<file path="src/rtl/thor2021_vmem_seq.sv">
// Vector/scalar memory element sequencer: walks the enabled elements, steps the address
// generator, issues one request per element and counts completions. Optional checking: VMEM_SEQ_ERRCHK_EN.
module thor2021_vmem_seq #(
    parameter int MAXVL  = 64,
    parameter int STEPW  = 6,
    parameter int MAXOUT = 4
) (
    input  logic             clk,
    input  logic             rst,
    input  logic             start_i,
    input  logic             vec_i,
    input  logic             store_i,
    input  logic [STEPW:0]   vl_i,
    input  logic [MAXVL-1:0] mask_i,
    output logic [STEPW-1:0] step_o,
    output logic             mreq_o,
    input  logic             mreq_rdy_i,
    output logic             mreq_we_o,
    output logic [STEPW-1:0] mreq_elem_o,
    input  logic             mack_i,
    output logic             idle_o,
    output logic             done_o,
    output logic             err_o
);

    localparam int OUTW = $clog2(MAXOUT + 1);

    localparam logic [2:0] ST_IDLE   = 3'd0;
    localparam logic [2:0] ST_SCAN   = 3'd1;
    localparam logic [2:0] ST_EAWAIT = 3'd2;
    localparam logic [2:0] ST_ISSUE  = 3'd3;
    localparam logic [2:0] ST_DRAIN  = 3'd4;
    localparam logic [2:0] ST_DONE   = 3'd5;

    localparam logic [STEPW:0]  VL_MAX  = (STEPW + 1)'(MAXVL);
    localparam logic [OUTW-1:0] OUT_MAX = OUTW'(MAXOUT);

    logic [2:0]       state_q, state_d;
    logic             store_q, store_d;
    logic [STEPW:0]   vl_q, vl_d;
    logic [MAXVL-1:0] mask_q, mask_d;
    logic [STEPW:0]   cursor_q, cursor_d;
    logic [STEPW-1:0] step_q, step_d;
    logic             mreq_q, mreq_d;
    logic [STEPW-1:0] elem_q, elem_d;
    logic [OUTW-1:0]  out_q, out_d;

    logic             found;
    logic [STEPW-1:0] found_idx;
    logic             hs;

    assign hs = mreq_q & mreq_rdy_i;

    // Lowest enabled element in [cursor, vl); iterating downward lets the lowest match win.
    always_comb begin
        found     = 1'b0;
        found_idx = '0;
        for (int i = MAXVL - 1; i >= 0; i--) begin
            if (mask_q[i] && ((STEPW + 1)'(i) >= cursor_q) && ((STEPW + 1)'(i) < vl_q)) begin
                found     = 1'b1;
                found_idx = STEPW'(i);
            end
        end
    end

    always_comb begin
        state_d  = state_q;
        store_d  = store_q;
        vl_d     = vl_q;
        mask_d   = mask_q;
        cursor_d = cursor_q;
        step_d   = step_q;
        mreq_d   = mreq_q;
        elem_d   = elem_q;

        case (state_q)
            ST_IDLE: begin
                if (start_i) begin
                    store_d  = store_i;
                    cursor_d = '0;
                    state_d  = ST_SCAN;
                    if (vec_i) begin
                        vl_d   = (vl_i > VL_MAX) ? VL_MAX : vl_i;
                        mask_d = mask_i;
                    end else begin
                        vl_d   = (STEPW + 1)'(1);
                        mask_d = MAXVL'(1);
                    end
                end
            end
            ST_SCAN: begin
                if (!found) begin
                    state_d = ST_DRAIN;
                end else if (out_q < OUT_MAX) begin
                    step_d  = found_idx;
                    state_d = ST_EAWAIT;
                end
            end
            ST_EAWAIT: begin
                mreq_d  = 1'b1;
                elem_d  = step_q;
                state_d = ST_ISSUE;
            end
            ST_ISSUE: begin
                if (hs) begin
                    mreq_d   = 1'b0;
                    cursor_d = {1'b0, step_q} + (STEPW + 1)'(1);
                    state_d  = ST_SCAN;
                end
            end
            ST_DRAIN: begin
                if (out_q == '0) begin
                    state_d = ST_DONE;
                end
            end
            ST_DONE: begin
                state_d = ST_IDLE;
            end
            default: begin
                state_d = ST_IDLE;
                mreq_d  = 1'b0;
            end
        endcase
    end

    // A handshake and an ack in the same cycle cancel; a stray ack never underflows.
    always_comb begin
        out_d = out_q;
        if (hs && !mack_i) begin
            out_d = out_q + OUTW'(1);
        end else if (!hs && mack_i && (out_q != '0)) begin
            out_d = out_q - OUTW'(1);
        end
    end

    always_ff @(posedge clk or posedge rst) begin
        if (rst) begin
            state_q  <= ST_IDLE;
            store_q  <= 1'b0;
            vl_q     <= '0;
            mask_q   <= '0;
            cursor_q <= '0;
            step_q   <= '0;
            mreq_q   <= 1'b0;
            elem_q   <= '0;
            out_q    <= '0;
        end else begin
            state_q  <= state_d;
            store_q  <= store_d;
            vl_q     <= vl_d;
            mask_q   <= mask_d;
            cursor_q <= cursor_d;
            step_q   <= step_d;
            mreq_q   <= mreq_d;
            elem_q   <= elem_d;
            out_q    <= out_d;
        end
    end

`ifdef VMEM_SEQ_ERRCHK_EN
    logic err_q, err_d;

    always_comb begin
        err_d = err_q
              | (mack_i && (out_q == '0))
              | (start_i && (state_q != ST_IDLE));
    end

    always_ff @(posedge clk or posedge rst) begin
        if (rst) begin
            err_q <= 1'b0;
        end else begin
            err_q <= err_d;
        end
    end

    assign err_o = err_q;
`else
    assign err_o = 1'b0;
`endif

    assign step_o      = step_q;
    assign mreq_o      = mreq_q;
    assign mreq_we_o   = store_q;
    assign mreq_elem_o = elem_q;
    assign idle_o      = (state_q == ST_IDLE);
    assign done_o      = (state_q == ST_DONE);

endmodule

</file>
<file path="config.mk">
export PLATFORM = asap7
export DESIGN_NAME = thor2021_vmem_seq
export DESIGN_NICKNAME = d
export VERILOG_FILES = /design/src/rtl/thor2021_vmem_seq.sv
export SDC_FILE = /design/constraint.sdc
export NUM_CORES = 1
export LEC_CHECK = 0
export BUFFER_PORTS_ARGS = -buffer_cell BUFx2_ASAP7_75t_R
export CAP_MARGIN = 10
export CORE_ASPECT_RATIO = 1.1
export CORE_MARGIN = 2
export CORE_UTILIZATION = 60
export CORNER = BC
export CTS_BUF_LIST = BUFx16f_ASAP7_75t_R
export DETAILED_ROUTE_END_ITERATION = 7
export GPL_ROUTABILITY_DRIVEN = 0
export PLACE_DENSITY = 0.92
export SKIP_CTS_REPAIR_TIMING = 1
export SLEW_MARGIN = 10
export SYNTH_ARGS = -nofsm -noshare
export SYNTH_HDL_FRONTEND = slang
export SYNTH_SLANG_ARGS = --single-unit
export TNS_END_PERCENT = 20
</file>
<file path="constraint.sdc">
# times in ps, capacitances in fF
create_clock -name clk -period 480 [get_ports clk]
set_input_delay 72 -clock clk [delete_from_list [all_inputs] [get_ports clk]]
set_output_delay 72 -clock clk [all_outputs]
set_load 2 [all_outputs]
</file>
# Word level (Yosys, flattened, before mapping)
# Index checks and enable logic that the tools add are counted.
[totals]
regBits = 98
inputBits = 78
output_inout_bits = 17
elab_cells = 441
[classes]
n_addsub = 3
n_lt_le_gt_ge = 130
eq_ne = 9
mux = 144
bitwise_logic = 2
n_reduce_logical = 144
[op_table]
columns = ["operator", "n"]
rows = [
  ["$mux W6", 64],
  ["$ge A6 B7 Y1 const A", 32],
  ["$lt A6 B7 Y1 const A", 32],
  ["$logic_and A1 B1 Y1", 131],
  ["$ge A5 B7 Y1 const A", 16],
  ["$lt A5 B7 Y1 const A", 16],
  ["$mux W1", 65],
  ["$mux W64", 1],
  ["$ge A4 B7 Y1 const A", 8],
  ["$lt A4 B7 Y1 const A", 8],
  ["$ge A3 B7 Y1 const A", 4],
  ["$lt A3 B7 Y1 const A", 4],
  ["$mux W7", 4],
  ["$mux W3", 7],
  ["$pmux W3 S5", 1],
  ["$ge A1 B7 Y1 const A", 2],
  ["$ge A2 B7 Y1 const A", 2],
  ["$lt A1 B7 Y1 const A", 2],
  ["$lt A2 B7 Y1 const A", 2],
  ["$pmux W7 S2", 1],
  ["$add A6 B1 Y7 const B", 1],
  ["$gt A7 B7 Y1 const B", 1],
  ["$eq A3 B2 Y1 const B", 2],
  ["$eq A3 B3 Y1 const B", 2],
  ["other kinds (17)", 24],
]

# Depth between registers and ports, before layout
# Gate-level depths: netlist (run 1).
[depth]
depth_word = 69
depth_mapped = 19
depth_no_buf = 17

# Worst setup path before layout (run 1)
# OpenSTA, ideal clock, no wires.
[synth_path]
path_type = "register to register"
start = "register vl_q[5]"
end = "register step_q[0], in the netlist step_o[0]"
setup_time_ps = 15.7
t_arrival_ps = 426.7
required_ps = 464.3
path_slack_ps = 37.6
stages_incl_launch_ff = 20
n_path_buf = 2
synth_period_minus_slack_ps = 442.4
cell_sequence = "DFFASRHQNx1 -> BUFx12f -> INVx8 -> AND4x2 -> OR2x2 -> BUFx6f -> OR4x2 -> OA211x2 -> OA211x2 -> OA21x2 -> OR4x1 -> OA211x2 -> OR4x1 -> AND4x1 -> OR5x1 -> AND5x1 -> OA21x2 -> OA21x2 -> OR4x1 -> AOI22x1"
[synth_via]
elab_chain_cells = 67
elab_cells_between_ends = 257
classes_between = "64 x order compare; 128 x mux; 65 x reduce/logical"
[synth_lines]
columns = ["item", "line_no", "source"]
rows = [
  ["start: declaration", "40", "logic [STEPW:0] vl_q, vl_d;"],
  ["start signal: assignment", "150", "vl_q <= vl_d;"],
  ["$lt A6 B7 Y1", "59", "if (mask_q[i] && ((STEPW + 1)'(i) >= cursor_q) && ((STEPW + 1)'(i) < vl_q)) begin"],
  ["$logic_and A1 B1 Y1", "59", ""],
  ["$mux W1 (64 in a row)", "59", ""],
  ["$reduce_and A3 Y1 (no line)", "n/a", ""],
  ["end signal: assignment", "153", "step_q <= step_d;"],
  ["end: declaration", "43", "logic [STEPW-1:0] step_q, step_d;"],
]
# Parallel ways exist; a longest one is shown, timed or not.
# A chain may end at the register's enable or synchronous reset.

# Worst setup path in the final report (run 1)
# Same ends and word-level chain as after synthesis.

==> flow_summary.json, run 1 <==
{
  "avgViaCountPerCell": 7.73,
  "grt_usage_pct": 10.5,
  "pwr-share-clk_pct": 11.3,
  "final-setup-viol-count": 0,
  "synth_cell_types": 42,
  "cts.sinks": 98,
  "n_fill_cell": 876,
  "crit_type": "reg2reg",
  "status": "completed",
  "cts_buffers": 9,
  "h-tree-depth": 3,
  "wl_per_cell_um": 2.33,
  "grt_pass1_wl_um": 4050,
  "hold_path.class": "reg2reg",
  "ir_drop_uv": 7070,
  "nets": 1115,
  "synth_ff_type": "DFFASRHQNx1",
  "whs_endpoint": "mask_q[15]",
  "p_int_mw": 1.56,
  "first_pass_iters": 4,
  "p_sw_share_pct": 42.7,
  "reg2reg_to": "step_o[0]",
  "layout_worst_path_cycle_share_pct": 97.9,
  "ys_seq_area_share_pct": 35.4,
  "syn_area_per_cell_um2": 0.121,
  "rsz0062_at_grt": "false",
  "drv_cap": 0,
  "num_vias": 8833,
  "leakage_nw": 64.5,
  "cp_slowest_cell": "DFFASRHQNx1",
  "final_util_pct": 70.9,
  "core-area_um2": 169,
  "antenna_left": 0,
  "cts_tree": "done",
  "slew-limit-headroom_pct": 38.8,
  "cp.arrival_ps": 494,
  "pwr-share-comb_pct": 64.5,
  "num_rows": 50,
  "endpoint_kind": "flop",
  "fmax_ghz": 2.13,
  "whs_path_depth": 2,
  "cp.required_ps": 504,
  "drive_gt1_share_pct": 27.1,
  "fin_setup_tns_ps": 0,
  "postPlaceCellArea_um2": 116,
  "io_pins": 95,
  "cts.clk_slew.worst_paths_ps": 10,
  "drv_slew": 0,
  "syn2layout_area_growth_pct": 14.2,
  "period_needed_ps": 470,
  "clock_path_buffers": 2,
  "rr_startpoint": "vl_q[5]",
  "pwr-share-seq_pct": 24.2,
  "clock_skew_ps": 5.58,
  "crit_fanout": 9,
  "grt_pass1_vias": 7823,
  "antenna_cells": 0,
  "ys_warn_count": 1,
  "pwr_density_cell_mw_per_mm2": 22700,
  "critPathBufInv": 1,
  "die_h_um": 17.9,
  "hold_viol_final": 0,
  "final_area_um2": 120,
  "p_total_mw": 2.72,
  "r2r_slack_ps": 10,
  "grt_max_degree": 68,
  "hp-start": "mask_q[15]",
  "die_area_um2": 297,
  "crit_chain": "INVx8 > AND4x2 > OR2x2 > OR4x2 > OA211x2 > OA211x2 > OA21x2 > OR4x1 > OA211x2 > OR4x1 > AND4x1 > OR5x1 > AND5x1 > OA21x2 > OA21x2 > OR4x1 > AOI22x1",
  "p_switching_mw": 1.16,
  "tightestPinTransition_ps": 196,
  "cp_slowest_stage_delay_ps": 67,
  "dpl.hpwl_um": 2090,
  "syn_inst": 869,
  "crit_path_start_kind": "flop",
  "start_util_pct": 62.1,
  "die_w_um": 16.6,
  "critical-path-top-delay-family": "simple AND/OR/NAND/NOR gates",
  "synth-seq-cells": 98,
  "worstSkewPairLatency_ps": 42,
  "portBuffers": 93,
  "drc": 0,
  "synth-async-reset-ratio_pct": 100,
  "finalWirelength_um": 2660,
  "syn_area_um2": 105,
  "root_buffer": "BUFx16f",
  "drt_iter0_markers": 338,
  "grt-ovfl-total": 0,
  "reg2reg_depth": 17
}
placed cells by master (no fill, tap or decap), types with 4 or more instances in the layout:
master and instances:
AND2x2 36, BUFx2 93, OR3x1 45, BUFx16f 9, OA21x2 64, AOI211x1 4
AND4x1 10, NOR2x1 28, OR2x2 16, OA211x2 13, OAI22x1 7, NAND2x1 44
OA31x2 4, BUFx3 21, OR4x1 27, TIEHIx1 98, AO32x1 4, OR5x1 4
AND3x1 108, INVx2 5, AO221x1 7, NOR3x1 8, XNOR2x2 5, AOI21x1 12
AO21x1 109, INVx1 126, OAI21x1 13, DFFASRHQNx1 98
state kept, by name, summed over array words and instances (netlist names):
signal / flops
state_q: 3
mask_q: 64
cursor_q: 7
vl_q: 7
mreq_elem_o: 6
out_q: 3
mreq_o: 1
step_o: 6
mreq_we_o: 1
cells in the mapped netlist, types with 13 or more instances:
cell type / count / area share, %
OR4x1: 27 / 2.6
INVx1: 127 / 5.3
OR2x2: 16 / 1.3
DFFASRHQNx1: 98 / 35
NOR2x1: 28 / 2.3
AND3x1: 108 / 9.0
NAND2x1: 45 / 3.7
AND2x2: 36 / 3.0
OA21x2: 64 / 6.2
OAI21x1: 13 / 1.4
OR3x1: 45 / 3.7
OA211x2: 13 / 1.4
BUFx2: 42 / 2.9
AO21x1: 109 / 9.1
worst reg2reg max path: stages (launching register included):
cell	delay, ps
DFFASRHQNx1	67
INVx8	12
AND4x2	22
OR2x2	30
OR4x2	40
OA211x2	31
OA211x2	27
OA21x2	13
OR4x1	25
OA211x2	26
OR4x1	26
AND4x1	13
OR5x1	32
AND5x1	19
OA21x2	16
OA21x2	16
OR4x1	28
AOI22x1	12
through the flow:
stage	setup slack, ps	cells	hold WS, ps
floorplan	37.6	966	41.4
global placement	23.5	1126	48.0
detailed placement	18.2	1126	48.4
CTS	14.5	1142	48.8
global route	4.56	1142	49.4
finish	10.2	1142	49.0
metal layers:
metal	routed length, µm	share of wire [%]	track usage [%]	vias to the layer above
M2	810	30	22.7	4589
M1	-	-	-	3216
M3	1260	47	20.5	873
M5	181	6.8	4.77	9
M4	392	15	3.28	144
M7	4	0.15	0.152	-
M6	7	0.26	0	2
area by class of cell:
type	count	area (µm²)	area share (%)
clock buffers	9	2.89	2.41
clock inverters	7	0.744	0.620
inverters	131	5.93	4.95
multi-input cells	583	57.2	47.7
flip-flops and latches	98	37.1	31.0
well taps	100	2.92	2.43
tie cells	99	4.33	3.61
repair buffers	115	8.76	7.31
cell families after synthesis:
| logic type | Yosys count | share of synthesized area (%) |
|---|---|---|
| DFF | 98 | 35.4 |
| other | 2 | 0.0833 |
| and+or+nand+nor | 337 | 29.6 |
| AOI/OAI and AO/OA | 240 | 23.9 |
| buffers and inverters | 186 | 10.1 |
| xor gates and xnor gates | 6 | 0.916 |
power by group through the flow:
| stage | clock network (mW) | registers [mW] | logic (mW) |
|---|---|---|---|
| detailed placement | 0 | 0.661 | 1.73 |
| finish | 0.307 | 0.659 | 1.76 |
| global placement | 0 | 0.660 | 1.71 |
| CTS | 0.307 | 0.656 | 1.73 |
| global route | 0.317 | 0.666 | 1.81 |
| floorplan | 0 | 0.598 | 1.61 |
worst max-delay path by stage:
stage	start	to	slack [ps]	cells past startpoint
final	vl_q[5]	step_o[0]	10	17
after global routing	vl_q[5]	step_o[0]	5	17
after CTS	vl_q[5]	step_o[0]	15	17
after detailed placement	vl_q[5]	step_o[0]	18	17
after global placement	vl_q[5]	step_o[0]	24	17
after floorplan	vl_q[5]	step_o[0]	38	19
Note: power is estimated with default switching activity, not from simulation.
==> inputs of run 2 (changes only) <==
- CELL_PAD_IN_SITES_DETAIL_PLACEMENT: default -> 1
- CELL_PAD_IN_SITES_GLOBAL_PLACEMENT: default -> 2
- CORE_UTILIZATION: 60 -> 38
- PLACE_DENSITY: 0.92 -> 0.91
==> run 2 against run 1 <==
  * Via count fell by 3.3%
  * Sequential power is essentially flat
  * Critical path depth is 1 higher
  * Critical endpoint unchanged
==> flow_summary.json, run 2 (synthesis results as in run 1) <==
{
  "fmax_ghz": 2.15,
  "core-area_um2": 268,
  "io_pins": 95,
  "cp.required_ps": 502,
  "seqCellArea_um2": 37.1,
  "die_w_um": 19.9,
  "clock_skew_ps": 5.18,
  "h-tree-depth": 3,
  "crit_fanout": 9,
  "die_h_um": 21.4,
  "hold_path.class": "reg2reg",
  "final_area_um2": 120,
  "num_rows": 63,
  "p_int_mw": 1.56,
  "rsz0062_at_grt": "false",
  "p_sw_share_pct": 43.0,
  "largest_reg_flops": 64,
  "layout_worst_path_cycle_share_pct": 96.7,
  "wl_per_cell_um": 2.54,
  "grt_pass1_vias": 7858,
  "worstSkewPairLatency_ps": 41,
  "final-setup-viol-count": 0,
  "period_needed_ps": 464,
  "first_pass_iters": 4,
  "ir_drop_uv": 5900,
  "finalWirelength_um": 2970,
  "drc": 0,
  "pwr-share-clk_pct": 11.4,
  "hold_viol_final": 0,
  "fin_setup_tns_ps": 0,
  "avgViaCountPerCell": 7.33,
  "tightestPinTransition_ps": 211,
  "cp.arrival_ps": 487,
  "crit_path_start_kind": "flop",
  "drive_gt1_share_pct": 26.9,
  "portBuffers": 93,
  "clock_path_buffers": 2,
  "cts_buffers": 9,
  "slew-limit-headroom_pct": 34.1,
  "root_buffer": "BUFx16f",
  "grt_max_degree": 68,
  "cts.sinks": 98,
  "postPlaceCellArea_um2": 117,
  "dpl.hpwl_um": 2380,
  "cts_tree": "done",
  "n_fill_cell": 1867,
  "multiInputGateArea_um2": 57.2,
  "antenna_left": 0,
  "grt-ovfl-total": 0,
  "leakage_nw": 64.4,
  "num_vias": 8543,
  "drv_cap": 0,
  "drt_iter0_markers": 246,
  "drv_slew": 0,
  "start_util_pct": 39.2,
  "regMostFlops": "mask_q",
  "status": "completed",
  "crit_type": "reg2reg",
  "syn2layout_area_growth_pct": 14.6,
  "p_switching_mw": 1.18,
  "pwr-share-seq_pct": 24.0,
  "grt_usage_pct": 8.32,
  "nets": 1113,
  "die_area_um2": 426,
  "mostFrequentLayoutCells": "INVx1, AO21x1, AND3x1",
  "cts.clk_slew.worst_paths_ps": 10,
  "reg_top3": "mask_q: 64 flops, cursor_q: 7 flops, vl_q: 7 flops",
  "pwr_density_cell_mw_per_mm2": 22700,
  "r2r_slack_ps": 16,
  "layout.cells.most_common": "INVx1",
  "antenna_cells": 0,
  "endpoint_kind": "flop",
  "pwr-share-comb_pct": 64.6,
  "grt_pass1_wl_um": 4440
}
==> run 2: critical path: stages (launching register included) <==
cell         delay [ps]
DFFASRHQNx1          61
BUFx3                28
OAI21x1              10
NAND2x1              21
AO21x1               22
OR3x1                27
OA211x2              24
OA211x2              27
OA21x2               13
OR4x1                25
OA211x2              26
OR4x1                26
AND4x1               13
OR5x1                31
AND5x1               19
OA21x2               16
OA21x2               16
OR4x1                28
AOI22x1              12
==> run 2: through the flow <==
stage	hold WS, ps	cells	utilization (%)	power, mW	worst slack (ps)
finish	48.3	1166	44.9	2.73	15.7
floorplan	41.4	966	-	2.20	37.6
detailed placement	48.2	1150	43.6	2.41	24.5
CTS	47.3	1166	44.9	2.73	18.4
global placement	48.7	1150	43.6	2.40	27.2
global route	49.9	1166	44.9	2.82	7.18
==> run 2: worst paths after layout <==
kind	from	to	depth (start not counted)
worst max-delay path	vl_q[6]	step_o[0]	18
worst max register to register	vl_q[6]	step_o[0]	18
worst min register to register	step_o[5]	step_o[5]	1
min in group asynchronous	rst	out_q[0]	2
max in group asynchronous	rst	mreq_we_o	3
worst min-delay path	step_o[5]	step_o[5]	1
==> run 2: cell type report <==
type,count,share of cell area [%]
sequential,98,30.9
inverter,131,4.93
clock buffer,9,2.40
tap,126,3.05
tie,99,3.60
clock inverter,7,0.472
timing repair buffer,113,7.18
multi-input combinational,583,47.5
==> run 2: routing by layer <==
layer,vias up,routed length (µm),global-route usage [%]
M1,3212,-,-
M2,4728,1090,18.2
M3,514,1450,16.9
M4,87,299,2.83
M5,2,128,2.67
M6,0,0,0
M7,-,0,0
==> run 2: power by group through the flow <==
stage	clock, mW	combinational [mW]	sequential (mW)
2_1_floorplan	0	1.61	0.598
4_1_cts	0.314	1.76	0.656
3_3_place_gp	0	1.74	0.661
3_5_place_dp	0	1.75	0.661
5_1_grt	0.323	1.83	0.665
6_report	0.312	1.76	0.656
==> inputs of run 3 (changes only) <==
- BUFFER_PORTS_ARGS: -buffer_cell BUFx2_ASAP7_75t_R -> -buffer_cell BUFx4_ASAP7_75t_R
==> run 3 against run 2 <==
  * Setup slack worse by 2.8 ps
  * Count of clock-buffer cells in the layout stayed put
  * Via count rose by 0.42%
  * Sequential power barely moved
  * Design area up 2.2%
  * Hold slack better by 0.50 ps
  * Critical path depth is 2 lower
  * Clock power is essentially flat
  * Global-route usage up 0.051 points
  * Final cell count fell by 0.26%
  * Critical path type unchanged
  * Die area unchanged
==> flow_summary.json, run 3 (synthesis results as in run 1) <==
{
  "drc": 0,
  "fin_cells": 1163,
  "avgViaCountPerCell": 7.38,
  "postPlaceCellArea_um2": 119,
  "dpl.hpwl_um": 2410,
  "nets": 1111,
  "final-setup-viol-count": 0,
  "p_total_mw": 2.75,
  "setup_ws_ps": 12.9,
  "final_area_um2": 123,
  "fmax_ghz": 2.14,
  "core-area_um2": 268,
  "portBuffers": 93,
  "drt_iter0_markers": 242,
  "drive_gt1_share_pct": 26.7,
  "cts.clk_slew.worst_paths_ps": 11,
  "critPathBufInv": 0,
  "cp.required_ps": 504,
  "cts_buffers": 9,
  "grt_pass1_vias": 8037,
  "leakage_nw": 67.2,
  "cts.sinks": 98,
  "layout.cells.most_common": "INVx1",
  "wl_per_cell_um": 2.57,
  "fin_hold_ws_ps": 48.8,
  "final_util_pct": 45.9,
  "critical-path-top-delay-family": "simple AND/OR/NAND/NOR gates",
  "h-tree-depth": 3,
  "start_util_pct": 39.2,
  "pwr-share-seq_pct": 24.0,
  "pwr_density_cell_mw_per_mm2": 22300,
  "status": "completed",
  "post-place-ws_ps": 18.4,
  "cp_slowest_cell": "DFFASRHQNx1",
  "io_pins": 95,
  "reg_top3": "mask_q: 64 flops, cursor_q: 7 flops, vl_q: 7 flops",
  "tightestPinTransition_ps": 196,
  "die_area_um2": 426,
  "die_h_um": 21.4,
  "antenna_cells": 0,
  "p_switching_mw": 1.17,
  "antenna_left": 0,
  "ir_drop_uv": 6330,
  "p_sw_share_pct": 42.7,
  "worstSkewPairLatency_ps": 42,
  "layout_worst_path_cycle_share_pct": 97.3,
  "grt_pass1_wl_um": 4510,
  "pwr-share-clk_pct": 11.3,
  "syn2layout_area_growth_pct": 17.2,
  "hold_viol_final": 0,
  "grt_usage_pct": 8.37,
  "num_rows": 63,
  "cts_tree": "done",
  "post-place-cells": 1148,
  "crit_type": "reg2reg",
  "hold_path.class": "reg2reg",
  "grt-ovfl-total": 0,
  "largest_reg_flops": 64,
  "first_pass_iters": 4,
  "num_vias": 8579,
  "crit_chain": "AND4x2 > OR2x2 > OR4x2 > OA211x2 > OA211x2 > OA21x2 > OR4x1 > OA211x2 > OR4x1 > AND4x1 > OR5x1 > AND5x1 > OA21x2 > OA21x2 > OR4x1 > AOI22x1",
  "p_int_mw": 1.58,
  "root_buffer": "BUFx16f",
  "clock_path_buffers": 2,
  "cp.arrival_ps": 491,
  "clock_skew_ps": 5.38,
  "fin_setup_tns_ps": 0,
  "die_w_um": 19.9,
  "rsz0062_at_grt": "false",
  "drv_cap": 0,
  "n_fill_cell": 1882,
  "crit_path_start_kind": "flop",
  "slew-limit-headroom_pct": 38.7,
  "drv_slew": 0,
  "crit_fanout": 10,
  "regMostFlops": "mask_q",
  "cp_slowest_stage_delay_ps": 65,
  "finalWirelength_um": 2990,
  "grt_max_degree": 68,
  "period_needed_ps": 467,
  "endpoint_kind": "flop",
  "mostFrequentLayoutCells": "INVx1, AO21x1, AND3x1",
  "pwr-share-comb_pct": 64.8
}
run 3: cell count changes in the layout (fill, tap and decap cells not counted), sizes merged:
cell,previous run,this run
CKINVDC,0,1
BUF,122,120
INV,138,136
run 3: routing by layer:
metal	GRT usage, %	routed length, µm	vias up
M1	-	-	3207
M2	19.4	1120	4722
M3	16.5	1430	554
M4	2.31	299	96
M5	2.59	134	0
M6	0	0	0
M7	0	0	-
run 3: path summary, 6_finish.rpt:
| kind | start | to | slack (ps) | cells after the start |
|---|---|---|---|---|
| min in group asynchronous | rst | out_q[0] | 56 | 2 |
| min reg2reg | step_o[5] | step_o[5] | 49 | 1 |
| max reg2reg | vl_q[6] | step_o[0] | 13 | 16 |
| max in group asynchronous | rst | mask_q[0] | 317 | 3 |
| min | step_o[5] | step_o[5] | 49 | 1 |
| max | vl_q[6] | step_o[0] | 13 | 16 |
run 3: layout make-up:
cell class | count | area, µm² | area share, %
tie cells | 99 | 4.33 | 3.52
flip-flops and latches | 98 | 37.1 | 30.2
clock inverters | 6 | 0.714 | 0.580
well taps | 126 | 3.67 | 2.98
repair buffers | 111 | 11.2 | 9.08
multi-input cells | 583 | 57.2 | 46.5
inverters | 131 | 5.93 | 4.82
clock buffers | 9 | 2.89 | 2.35
run 3: power by group through the flow:
stage	registers [mW]	clock network (mW)	logic, mW
finish	0.659	0.310	1.78
global route	0.669	0.319	1.85
CTS	0.660	0.312	1.77
detailed placement	0.664	0	1.77
global placement	0.662	0	1.75
floorplan	0.598	0	1.61
